File: config.mk
export PLATFORM = asap7
export DESIGN_NAME = alu_control_md
export DESIGN_NICKNAME = d
export VERILOG_FILES = /design/src/rtl/alu_control_md.sv
export SDC_FILE = /design/constraint.sdc
export NUM_CORES = 1
export LEC_CHECK = 0
export BUFFER_PORTS_ARGS = -buffer_cell BUFx4_ASAP7_75t_R
export CORE_UTILIZATION = 45
export CORNER = BC
export CTS_CLUSTER_DIAMETER = 5
export DETAILED_ROUTE_END_ITERATION = 10
export SYNTH_ARGS = -nofsm -noshare
export SYNTH_HDL_FRONTEND = slang
export SYNTH_SLANG_ARGS = --single-unit
File: constraint.sdc
# times in ps, capacitances in fF
create_clock -name clk -period 1082 [get_ports clk]
set_clock_uncertainty 5 [all_clocks]
set_input_delay 54.1 -clock clk [delete_from_list [all_inputs] [get_ports clk]]
set_output_delay 54.1 -clock clk [all_outputs]
set_load 0.5 [all_outputs]
File: src/rtl/alu_control_md.sv
// alu_control_md
// EX-stage ALU control with an iterative unsigned multiply/divide unit.
//
// Decodes the main-control ALU class (aluOp) and R-type function field (func)
// into a 4-bit ALU select. MULTU/DIVU start a DATA_W-step radix-2 operation
// whose results land in the HI/LO registers; the pipeline is stalled while it
// runs.
//
// Ports:
//   clk       single clock, rising edge
//   rst_n     synchronous reset, active-low
//   aluOp     main-control ALU operation class (4)
//   func      R-type function field (6)
//   ex_valid  EX stage holds a valid instruction
//   flush     cancel EX instruction, including an in-flight mul/div
//   a, b      rs / rt operands (DATA_W)
//   out       ALU select (combinational)
//   illegal   no decode match (combinational)
//   stall     hold IF/ID/EX while a mul/div is issuing or running
//   hi, lo    HI/LO result registers (DATA_W)
//   div0      last DIVU had a zero divisor (registered)

module alu_control_md #(
  parameter int DATA_W = 32
) (
  input  logic              clk,
  input  logic              rst_n,
  input  logic [3:0]        aluOp,
  input  logic [5:0]        func,
  input  logic              ex_valid,
  input  logic              flush,
  input  logic [DATA_W-1:0] a,
  input  logic [DATA_W-1:0] b,
  output logic [3:0]        out,
  output logic              illegal,
  output logic              stall,
  output logic [DATA_W-1:0] hi,
  output logic [DATA_W-1:0] lo,
  output logic              div0
);

  localparam int              CNT_W      = $clog2(DATA_W + 1);
  localparam logic [CNT_W-1:0] CNT_LOAD  = CNT_W'(DATA_W);
  localparam logic [3:0]      SEL_MULTU  = 4'b1010;
  localparam logic [3:0]      SEL_DIVU   = 4'b1011;

  typedef enum logic [1:0] {
    S_IDLE,
    S_BUSY,
    S_DONE
  } state_t;

  state_t             r_state;
  state_t             w_state_nxt;
  logic [CNT_W-1:0]   r_cnt;

  // Working registers: r_acc is the running high half (MULTU) or partial
  // remainder (DIVU); r_q is the multiplier shifting out / product low half
  // shifting in (MULTU) or dividend shifting out / quotient shifting in (DIVU).
  logic               r_is_div;
  logic [DATA_W-1:0]  r_acc;
  logic [DATA_W-1:0]  r_q;
  logic [DATA_W-1:0]  r_b;

  logic               w_md_issue;
  logic               w_last;
  logic               w_complete;
  logic [DATA_W:0]    w_sum;
  logic [DATA_W:0]    w_shift;
  logic [DATA_W-1:0]  w_diff;
  logic               w_ge;
  logic [DATA_W-1:0]  w_acc_nxt;
  logic [DATA_W-1:0]  w_q_nxt;

  // ---------------------------------------------------------------------------
  // Decode
  // ---------------------------------------------------------------------------
  // NOTE: every output of an always_comb gets a default first, so no path can
  // leave it unassigned and infer a latch.
  always_comb begin
    out     = 4'b1110;
    illegal = 1'b1;
    unique case (aluOp)
      4'b0100: begin out = 4'b0000; illegal = 1'b0; end
      4'b1010: begin out = 4'b0001; illegal = 1'b0; end
      4'b0010: begin out = 4'b0101; illegal = 1'b0; end
      4'b1100: begin out = 4'b0010; illegal = 1'b0; end
      4'b1110: begin out = 4'b0100; illegal = 1'b0; end
      4'b1111: begin out = 4'b1111; illegal = 1'b0; end
      4'b0101: begin out = 4'b0110; illegal = 1'b0; end
      4'b0111: begin out = 4'b0111; illegal = 1'b0; end
      4'b0000: begin
        unique case (func)
          6'b100000: begin out = 4'b0000; illegal = 1'b0; end
          6'b100010: begin out = 4'b0001; illegal = 1'b0; end
          6'b100100: begin out = 4'b0010; illegal = 1'b0; end
          6'b100111: begin out = 4'b0011; illegal = 1'b0; end
          6'b100101: begin out = 4'b0100; illegal = 1'b0; end
          6'b101010: begin out = 4'b0101; illegal = 1'b0; end
          6'b010000: begin out = 4'b1000; illegal = 1'b0; end
          6'b010010: begin out = 4'b1001; illegal = 1'b0; end
          6'b011001: begin out = SEL_MULTU; illegal = 1'b0; end
          6'b011011: begin out = SEL_DIVU; illegal = 1'b0; end
          default:   begin out = 4'b1110; illegal = 1'b1; end
        endcase
      end
      default: begin out = 4'b1110; illegal = 1'b1; end
    endcase
  end

  assign w_md_issue = ex_valid & ~flush & ((out == SEL_MULTU) | (out == SEL_DIVU));
  assign w_last     = (r_state == S_BUSY) & (r_cnt == CNT_W'(1));
  // A flush coinciding with the final step cancels the write-back.
  assign w_complete = w_last & ~flush;

  // ---------------------------------------------------------------------------
  // FSM next state and stall
  // ---------------------------------------------------------------------------
  // DONE never issues: the MULTU/DIVU still held in EX retires that cycle.
  always_comb begin
    w_state_nxt = r_state;
    stall       = 1'b0;
    unique case (r_state)
      S_IDLE: begin
        if (w_md_issue) begin
          w_state_nxt = S_BUSY;
          stall       = 1'b1;
        end
      end
      S_BUSY: begin
        stall = 1'b1;
        if (flush) begin
          w_state_nxt = S_IDLE;
        end else if (w_last) begin
          w_state_nxt = S_DONE;
        end
      end
      S_DONE:  w_state_nxt = S_IDLE;
      default: w_state_nxt = S_IDLE;
    endcase
  end

  // ---------------------------------------------------------------------------
  // One radix-2 step of the shared multiply/divide datapath
  // ---------------------------------------------------------------------------
  // MULTU: add the multiplicand when the multiplier LSB is set, then shift the
  // {acc, q} pair right by one; the carry becomes the new top bit of acc.
  assign w_sum   = {1'b0, r_acc} + (r_q[0] ? {1'b0, r_b} : '0);
  // DIVU: shift the next dividend bit into the remainder and subtract the
  // divisor when it fits. With a zero divisor every step "fits", so the
  // quotient fills with ones and the remainder ends up equal to the dividend.
  assign w_shift = {r_acc, r_q[DATA_W-1]};
  assign w_ge    = (w_shift >= {1'b0, r_b});
  // Only used when w_ge holds, where the difference is below r_b and fits.
  assign w_diff  = w_shift[DATA_W-1:0] - r_b;

  always_comb begin
    w_acc_nxt = r_acc;
    w_q_nxt   = r_q;
    if (r_is_div) begin
      w_acc_nxt = w_ge ? w_diff : w_shift[DATA_W-1:0];
      w_q_nxt   = {r_q[DATA_W-2:0], w_ge};
    end else begin
      w_acc_nxt = w_sum[DATA_W:1];
      w_q_nxt   = {w_sum[0], r_q[DATA_W-1:1]};
    end
  end

  // ---------------------------------------------------------------------------
  // Architectural state
  // ---------------------------------------------------------------------------
  // NOTE: sequential state uses non-blocking assignments so every register
  // samples the pre-edge values regardless of statement order.
  always_ff @(posedge clk) begin
    if (!rst_n) begin
      r_state <= S_IDLE;
      r_cnt   <= '0;
      hi      <= '0;
      lo      <= '0;
      div0    <= 1'b0;
    end else begin
      r_state <= w_state_nxt;
      if ((r_state == S_IDLE) && w_md_issue) begin
        r_cnt <= CNT_LOAD;
      end else if (r_state == S_BUSY) begin
        r_cnt <= flush ? '0 : r_cnt - 1'b1;
      end
      if (w_complete) begin
        hi   <= w_acc_nxt;
        lo   <= w_q_nxt;
        div0 <= r_is_div & (r_b == '0);
      end
    end
  end

  // NOTE: the working registers carry no reset; they are always loaded at
  // issue before being read, and reset only needs to return the FSM to IDLE.
  always_ff @(posedge clk) begin
    if ((r_state == S_IDLE) && w_md_issue) begin
      r_is_div <= (out == SEL_DIVU);
      r_b      <= b;
      r_acc    <= '0;
      r_q      <= a;
    end else if (r_state == S_BUSY) begin
      r_acc <= w_acc_nxt;
      r_q   <= w_q_nxt;
    end
  end

endmodule

==> metrics.cfg, run 1 <==
[cts]
cts_tree = done
clk_pin_slew_worst_paths_ps = 12
ctsHtreeMaxLevel = 4
cts-resized-gates = 0
postCtsSetupRepairBufs = 0
clock_path_buffers = 2
clk_latency_ps = 65
cts_root_buf = BUFx8
cts.sinks = 170
cts_made_buffers = 17

[power_and_ir_drop]
p_leak_nw = 169
vdd.ir_drop.worst_mv = 2.93
powerDensity_nw_per_um2 = 5830

[detailed_routing]
drt-total-wl_mm = 6.12
dr.pass1.iters = 4
vias_per_cell = 8.61
drc_errors = 0
wl_m3_mm = 2.89
antenna_left = 0
m2Wirelength_mm = 2.36
wire_per_inst_um = 3.02
wl_m4_um = 653
drtIter0Drc = 492
vias = 17500

[sta]
setup_viol = 0
fin_crit_sh = 0.473
period_minus_slack_ps = 512
setup_tns_ps = 0
tightestPinTransition_ps = 215
final_hold_viol_count = 0
relSlewSlack = 0.329
fmax_mhz = 1950
rsz0062_at_grt = false
timing.final.max_slew_violations = 0

[global_routing]
m2_usage = 0.301
grt_util_all_layers = 0.128
grt_pass1_vias = 15100
top_usage_layer = M2
grt_util_m4 = 0.0382
grt_use_m3 = 0.251
overflow = 0
grt_max_degree = 72
grt_pass1_wl_mm = 8.93

[floorplanning]
ios = 149
die_h_um = 23.9
rows = 80
coreArea_um2 = 472
start_util = 0.457
die_area_um2 = 572
die_w_um = 23.9

[worst_setup_path]
critPathMaxFanout = 70
required_ps = 1130
ff2ff_setup_slack_ps = 570
cp.arrival_ps = 559
worstSetupPathType = flop to flop
startpoint_type = flop
end_kind = flop

[logic_synthesis]
ys_warn_count = 1
synth_flop_cell = DFFHQNx1
syn_area_per_cell_um2 = 0.118
synth_cell_types = 49
ys_seq_area_frac = 0.229
synth_async_sr_flop_share = 0
synth_compound_area_frac = 0.309
synth_comb_area_leader = compound AO/OA/AOI/OAI gates
synth-simple-area-share = 0.251
syn_inst = 1833
yosys.area_share.xor_xnor = 0.0956
syn-num-nets = 1913
synth_area_um2 = 216
synth_fa_ha_area_frac = 0.0201
ys_ff_latch = 170

[place]
io_buffers = 148
dp_hpwl_mm = 4.43
placedCellCount = 1993
gp_congestion = 0.609

[flow_run]
max_cap_viol_count = 0

[final_layout]
fin_nets = 1937
final_cells = 2029
synthToLayoutAreaGrowth_pct = 7.96
antenna_cells = 0
drive_gt1_frac = 0.420

[run_status]
status = completed

[hold_path]
min_path_type = input pin to flop

## flip-flops by register name (all words and copies together) (netlist names)
signal / count
r_cnt: 6
lo: 32
r_q: 32
r_state: 2
r_acc: 32
r_is_div: 1
div0: 1
r_b: 32
hi: 32
## layer usage
layer | vias up | part of all wire
M5 | 6 | 0.034
M2 | 9635 | 0.39
M4 | 161 | 0.11
M6 | 0 | 0.00065
M1 | 6451 | -
M3 | 1224 | 0.47
M7 | - | 0
## through the flow
step / utilization / hold WS (ps) / worst slack, ps / area, um^2 / power [W]
after floorplan: - / 38.9 / 667 / 216 / 0.00101
after global placement: 0.475 / 41.2 / 593 / 224 / 0.00107
after detailed placement: 0.475 / 41.6 / 585 / 224 / 0.00107
after CTS: 0.494 / 0.0862 / 588 / 233 / 0.00136
after global routing: 0.494 / 0.0973 / 558 / 233 / 0.00140
final: 0.494 / 5.06 / 570 / 233 / 0.00136
## cells by family (layout without fill, tap and decap cells)
| logic type | after synthesis | in the layout |
|---|---|---|
| buffers and inverters | 343 | 379 |
| AOI/OAI and AO/OA | 583 | 583 |
| DFF | 170 | 170 |
| adders and majority gates | 32 | 32 |
| and+or+nand+nor | 578 | 578 |
| xor gates and xnor gates | 127 | 127 |
## path summary, 6_finish.rpt
kind / start / to / depth (start not counted)
max: r_q[0] / hi[19] / 13
min: b[2] / r_b[2] / 2
max reg2reg: r_q[0] / hi[19] / 13
min reg2reg: hi[29] / hi[29] / 2
## area by class of cell
| class | instances | area [um^2] |
|---|---|---|
| clock buffers | 18 | 5.54 |
| flip-flops and latches | 170 | 49.6 |
| inverters | 188 | 8.25 |
| clock inverters | 13 | 3.12 |
| well taps | 160 | 4.67 |
| repair buffers | 160 | 16.1 |
| fillers | 2554 | 239 |
| multi-input cells | 1320 | 146 |
## power by group
part,switching (W),total [W],internal [W]
Combinational,0.000298,0.000642,0.000344
Clock,0.000125,0.000285,0.000159
Sequential,0.000121,0.000433,0.000312
Total,0.000544,0.00136,0.000816
## synth_stat cells (all sizes together), types with 13 or more instances
cell,n,share of area
BUF,155,0.057
OR5,15,0.0081
AND4,37,0.018
AO32,21,0.011
DFFHQN,170,0.23
INV,188,0.038
NOR2,50,0.021
OA211,92,0.050
OR3,64,0.026
XNOR2,118,0.089
OR4,26,0.012
OA21,138,0.065
AO22,13,0.0079
NOR3,14,0.010
AO221,50,0.034
NAND2,100,0.040
AOI21,30,0.016
OR2,47,0.019
AO21,163,0.066
AND2,139,0.057
OAI21,26,0.014
AND3,70,0.028
MAJ,30,0.018
## worst max-delay path, stage by stage, from the launching register on
cell	delay (ps)
DFFHQNx2	91
BUFx3	72
OR3x1	48
FAx1	29
INVx1	19
AO21x1	18
AO221x1	27
AO31x2	22
AOI211x1	26
AO221x1	27
XNOR2x2	22
AND2x2	15
AO31x2	19
OA21x2	15
## layout by cell type (no fill, tap or decap), drive strengths merged, types with 30 or more instances in the layout
cell type / n
OR2: 47
BUF: 178
AO221: 50
AOI21: 30
INV: 193
AND2: 139
MAJ: 30
XNOR2: 118
NOR2: 50
OA21: 138
OR3: 64
AND3: 70
OA211: 92
NAND2: 100
DFFHQN: 170
AO21: 163
AND4: 37
## what timing repair did
| action | 4_1_cts | 5_1_grt |
|---|---|---|
| endpoints found under the hold margin | 5 | 0 |
| hold buffers | 5 | 0 |
| setup endpoints to repair | 0 | 0 |
No activity file was read; power rests on OpenSTA's default activity.
==> run 2: changes to the inputs <==
--- a/config.mk
+++ b/config.mk
@@ -5,11 +5,13 @@
 export SDC_FILE = /design/constraint.sdc
 export NUM_CORES = 1
 export LEC_CHECK = 0
+export ABC_AREA = 1
 export BUFFER_PORTS_ARGS = -buffer_cell BUFx4_ASAP7_75t_R
 export CORE_UTILIZATION = 45
 export CORNER = BC
 export CTS_CLUSTER_DIAMETER = 5
 export DETAILED_ROUTE_END_ITERATION = 10
+export PLACE_DENSITY = 0.67
 export SYNTH_ARGS = -nofsm -noshare
 export SYNTH_HDL_FRONTEND = slang
 export SYNTH_SLANG_ARGS = --single-unit
==> constraint.sdc (replaced) <==
# times in ps, capacitances in fF
create_clock -name clk -period 465 [get_ports clk]
set_clock_uncertainty 5 [all_clocks]
set_input_delay 23.25 -clock clk [delete_from_list [all_inputs] [get_ports clk]]
set_output_delay 23.25 -clock clk [all_outputs]
set_load 0.5 [all_outputs]
==> run 2 against run 1 <==
Critical endpoint is now r_acc[15]. Total power rose to 4.1 times the previous value. Hold slack improved by 2.5 ps. Non-clock buffer count grew 248. Final cell count increased by 24%. Critical path type unchanged. Critical path depth decreased by 1. Largest power group unchanged. Register-to-register slack lost 470 ps. Global-route usage decreased by 1.2 points. Count of clock-buffer cells in the layout grew 1. Fmax is 39% higher. Cell area grew 13%. Synthesized cell count up 9.6%. Sequential power rose to 2.5 times the previous value.
==> metrics.cfg, run 2 <==
[logic_synthesis]
yosysMostFrequentCell = INVx1
synth_area_um2 = 223
synth_top_area_share = 0.222
synth_common_cells = INVx1 (336), NOR2x1 (239), NAND2x1 (233)
syn-num-nets = 2089
synth_flop_cell = DFFHQNx1
synth_area_leaders = DFFHQNx1 (22%), OAI21x1 (9.5%), NOR2x1 (9.4%)
ys_warn_count = 1
syn_inst = 2009
syn_area_per_cell_um2 = 0.111
yosys.area.top_type = DFFHQNx1
synth_async_sr_flop_share = 0
synth_cell_types = 41
ys_ff_latch = 170
ys_seq_area_frac = 0.222

[sta]
timing.final.max_slew_violations = 0
rsz0062_at_grt = false
setup_tns_ps = 0
relSlewSlack = 0.226
fmax_mhz = 2710
period_minus_slack_ps = 369
fin_crit_sh = 0.794
setup_viol = 0
final_hold_viol_count = 0
tightestPinTransition_ps = 248

[floorplanning]
coreArea_um2 = 491
die_h_um = 24.3
die_area_um2 = 588
die_w_um = 24.3
start_util = 0.454
ios = 149
rows = 82

[final_layout]
final_cells = 2518
synthToLayoutAreaGrowth_pct = 18.2
antenna_cells = 0
final_cell_mix = INVx1 (335), BUFx2 (247), NOR2x1 (239), NAND2x1 (233), OAI21x1 (182)
drive_gt1_frac = 0.339
final_common_cell = INVx1
fin_nets = 2421
utilization = 0.536

[cts]
clk_pin_slew_worst_paths_ps = 12
cts.sinks = 170
clock_path_buffers = 2
ctsHtreeMaxLevel = 4
clk_latency_ps = 76
cts_root_buf = BUFx8
cts_made_buffers = 17
postCtsSetupRepairBufs = 0
cts_tree = done

[global_routing]
overflow = 0
grt_pass1_vias = 16600
grt_max_degree = 99
grt_pass1_wl_mm = 8.54
grt_util_all_layers = 0.115

[detailed_routing]
vias_per_cell = 6.94
vias = 17500
wire_per_inst_um = 2.21
wl_m3_mm = 2.86
drtIter0Drc = 213
wl_m4_um = 480
m2Wirelength_mm = 2.12
drt-total-wl_mm = 5.57
drc_errors = 0
antenna_left = 0
dr.pass1.iters = 4

[worst_setup_path]
worstSetupPathType = flop to flop
cp.arrival_ps = 409
required_ps = 504
startpoint_type = flop
reg2reg_depth = 12
critPathMaxFanout = 34
end_kind = flop

[power_and_ir_drop]
p_leak_nw = 175
powerDensity_nw_per_um2 = 21100
vdd.ir_drop.worst_mv = 5.71

[flow_run]
max_cap_viol_count = 0

[place]
placedCellCount = 2239
gp_congestion = 0.630
dp_hpwl_mm = 4.27
io_buffers = 148

[run_status]
status = completed

[hold_path]
min_path_cells = 6
min_path_type = input pin to flop

-- run 2: changes by cell type after synthesis, sizes merged, moves of 46 or more --
cell   change
OAI21    +156
AO21      -46
OA211     -90
AO221     -50
XNOR2     -79
AND2      -76
BUF       -60
INV      +162
OR3       -63
NOR2     +211
AOI21    +145
NAND2    +144
AND3      -55
XOR2      +58
-- run 2: critical path: stages, from the launching register on --
cell and delay, ps:
DFFHQNx1 64, XNOR2x1 32, NAND2x1 23, NOR2x2 16, AND2x4 18, NAND2x2 6
AOI21x1 12, OAI21x1 12, NAND2x2 21, BUFx3 51, OA21x2 32, AOI21x1 10
OAI21x1 10
-- run 2: cell families after synthesis --
group / after synthesis / synth area share
AOI/OAI and AO/OA: 647 / 0.323
xor gates and xnor gates: 106 / 0.0768
and+or+nand+nor: 637 / 0.267
adders and majority gates: 4 / 0.00301
DFF: 170 / 0.222
buffers and inverters: 445 / 0.107
-- run 2: cell type report --
class / instances / area (um^2)
Clock buffer: 19 / 5.98
Sequential cell: 170 / 49.6
Inverter: 350 / 15.6
Clock inverter: 13 / 3.72
Timing Repair Buffer: 408 / 34.4
Multi-Input combinational cell: 1394 / 149
Fill cell: 2616 / 228
Tap cell: 164 / 4.78
-- run 2: final timing paths --
kind,start,endpoint,slack [ps]
setup / recovery,r_acc[12],r_acc[15],96
hold / removal,a[0],r_q[0],8
setup reg to reg,r_acc[12],r_acc[15],96
hold reg to reg,r_q[30],r_q[30],32
-- run 2: where the power goes --
| group | internal [W] | switching (W) |
|---|---|---|
| Sequential | 0.000808 | 0.000284 |
| Clock | 0.000412 | 0.000306 |
| Combinational | 0.00154 | 0.00220 |
-- run 2: routing by layer --
metal / global-route usage / up-vias / part of all wire
M7: 0 / - / 0
M6: 0 / 0 / 0
M5: 0.0207 / 0 / 0.019
M4: 0.0312 / 131 / 0.086
M3: 0.246 / 861 / 0.51
M2: 0.259 / 9479 / 0.38
M1: - / 7007 / -
-- run 2: repair_timing --
action,CTS,global route
hold endpoints to repair,91,21
resized for setup,0,0
hold buffers,226,21
-- run 2: metrics by stage --
| step | cell area, um^2 | total power, W | hold slack, ps | worst slack [ps] |
|---|---|---|---|---|
| 2_1_floorplan | 223 | 0.00439 | 18.5 | 173 |
| 3_5_place_dp | 236 | 0.00471 | 31.1 | 113 |
| 4_1_cts | 262 | 0.00553 | 0.0618 | 105 |
| 6_report | 263 | 0.00555 | 7.55 | 95.6 |
| 3_3_place_gp | 236 | 0.00469 | 29.7 | 119 |
| 5_1_grt | 263 | 0.00573 | 3.75 | 83.8 |
==> run 3: changes to the inputs <==
==> constraint.sdc (replaced) <==
# times in ps, capacitances in fF
create_clock -name clk -period 321 [get_ports clk]
set_clock_uncertainty 5 [all_clocks]
set_input_delay 16.05 -clock clk [delete_from_list [all_inputs] [get_ports clk]]
set_output_delay 16.05 -clock clk [all_outputs]
set_load 0.5 [all_outputs]
==> run 3 against run 2 <==
The run now ends with hold timing unresolved. Combinational power is 57% higher. Clock power up 45%. Sequential power rose by 31%. Via count increased by 3.4%. Critical path depth is 1 higher. Non-clock buffer count grew 93.
==> metrics.cfg, run 3 (synthesis gave the netlist of run 2 again) <==
[detailed_routing]
drt-total-wl_mm = 5.65
drtIter0Drc = 212
antenna_left = 0
drc_errors = 0
vias = 18100
wire_per_inst_um = 2.16
vias_per_cell = 6.92
dr.pass1.iters = 3

[worst_setup_path]
slowest_stage = DFFHQNx2
r2r_start = r_acc[18]
end_kind = flop
path_common_cell = NAND2x1
cp_cell_sequence = XNOR2x2, NAND2x2, INVx1, NAND2x1, NOR2x1, NAND2x1, OAI21x1, AOI21x1, NAND2x2, BUFx6f, NAND2x1, AOI21x1, OAI21x1
max_stage_delay_ps = 49
ff2ff_setup_slack_ps = 6
cp.arrival_ps = 366
worstSetupPathType = flop to flop
required_ps = 372
critPathMaxFanout = 25
reg2reg_to = r_acc[26]
reg2reg_depth = 13
startpoint_type = flop

[sta]
fmax_mhz = 3180
final_hold_viol_count = 2
timing.final.max_slew_violations = 0
tightestPinTransition_ps = 162
relSlewSlack = 0.492
rsz0062_at_grt = true
hold_slack_ps = -0.680
setup_viol = 0
period_minus_slack_ps = 315
fin_crit_sh = 0.981
setup_tns_ps = 0

[floorplanning]
coreArea_um2 = 491
ios = 149
die_h_um = 24.3
die_area_um2 = 588
die_w_um = 24.3
start_util = 0.454
rows = 82

[cts]
cts.sinks = 170
cts_tree = done
clk_pin_slew_worst_paths_ps = 13
cts_made_buffers = 17
cts_root_buf = BUFx8
clk_latency_ps = 79
ctsHtreeMaxLevel = 4
clock_path_buffers = 2

[final_layout]
fin_nets = 2514
fin_area_um2 = 272
multiInputGateArea_um2 = 150
nFillCells = 2627
final_cell_mix = INVx1 (335), BUFx2 (261), NOR2x1 (236), NAND2x1 (231), OAI21x1 (182)
seq_area_um2 = 49.6
synthToLayoutAreaGrowth_pct = 22.2
antenna_cells = 0
final_common_cell = INVx1
drive_gt1_frac = 0.367
utilization = 0.554

[global_routing]
grt_pass1_wl_mm = 8.73
grt_pass1_vias = 17100
overflow = 0
grt_util_all_layers = 0.117
grt_max_degree = 70

[run_status]
violations = hold timing
status = finished with violations

[hold_path]
min_path_cells = 6
min_from = b[17]
worst_hold_path.endpoint = r_b[17]
min_path_type = input pin to flop

[power_and_ir_drop]
power_w = 0.00834
p_leak_nw = 183
vdd.ir_drop.worst_mv = 9.86
powerDensity_nw_per_um2 = 30600

[flow_run]
max_cap_viol_count = 0

[place]
io_buffers = 148
gp_congestion = 0.639
place_area_um2 = 242
dp_hpwl_mm = 4.40

## run 3: timing repair
| item | 4_1_cts | 5_1_grt |
|---|---|---|
| setup buffers | 0 | 15 |
| hold endpoints to repair | 101 | 13 |
| setup endpoints to repair | 0 | 39 |
| hold buffers | 248 | 13 |
| gates resized for setup | 0 | 9 |
## run 3: cell type report
cell class | instances | area share
multi-input cells | 1394 | 0.550
clock buffers | 18 | 0.0211
clock inverters | 14 | 0.0138
repair buffers | 501 | 0.158
well taps | 164 | 0.0176
flip-flops and latches | 170 | 0.182
inverters | 350 | 0.0573
## run 3: layer usage
metal	up-vias	global-route usage	routed length, um
M7	-	0	0
M6	0	0	0
M5	0	0.0236	122
M4	110	0.0292	530
M3	869	0.249	2860
M2	9899	0.265	2130
M1	7192	-	-
## run 3: worst max-delay path by stage
| stage | startpoint | to | slack [ps] | cells after the start |
|---|---|---|---|---|
| 2_1_floorplan | r_q[0] | hi[25] | 29 | 15 |
| 4_1_cts | r_acc[18] | r_acc[28] | 12 | 14 |
| 3_5_place_dp | r_q[0] | r_acc[23] | 12 | 14 |
| 5_1_grt | r_acc[18] | hi[26] | -0.7 | 13 |
| 3_3_place_gp | r_q[0] | r_acc[23] | 19 | 14 |
| 6_report | r_acc[18] | r_acc[26] | 6 | 13 |
## run 3: critical path, delay by kind of cell (launching register included)
family / cells / cell delay (ps)
AND/OR/NAND/NOR: 6 / 98
AO/OA/AOI/OAI: 4 / 50
XOR/XNOR: 1 / 36
flip-flops: 1 / 49
buffers and inverters: 2 / 34
## run 3: stage by stage
step / instances / worst slack [ps]
after floorplan: 2009 / 28.5
after global placement: 2303 / 18.8
after detailed placement: 2303 / 11.5
after CTS: 2583 / 12.4
after global routing: 2611 / -0.673
final: 2611 / 6.25
## run 3: power breakdown
group | switching (W) | internal, W | leakage [nW] | total, W
logic | 0.00342 | 0.00245 | 148 | 0.00587
registers | 0.000258 | 0.00117 | 27.1 | 0.00143
clock network | 0.000455 | 0.000588 | 7.73 | 0.00104
total | 0.00413 | 0.00421 | 183 | 0.00834
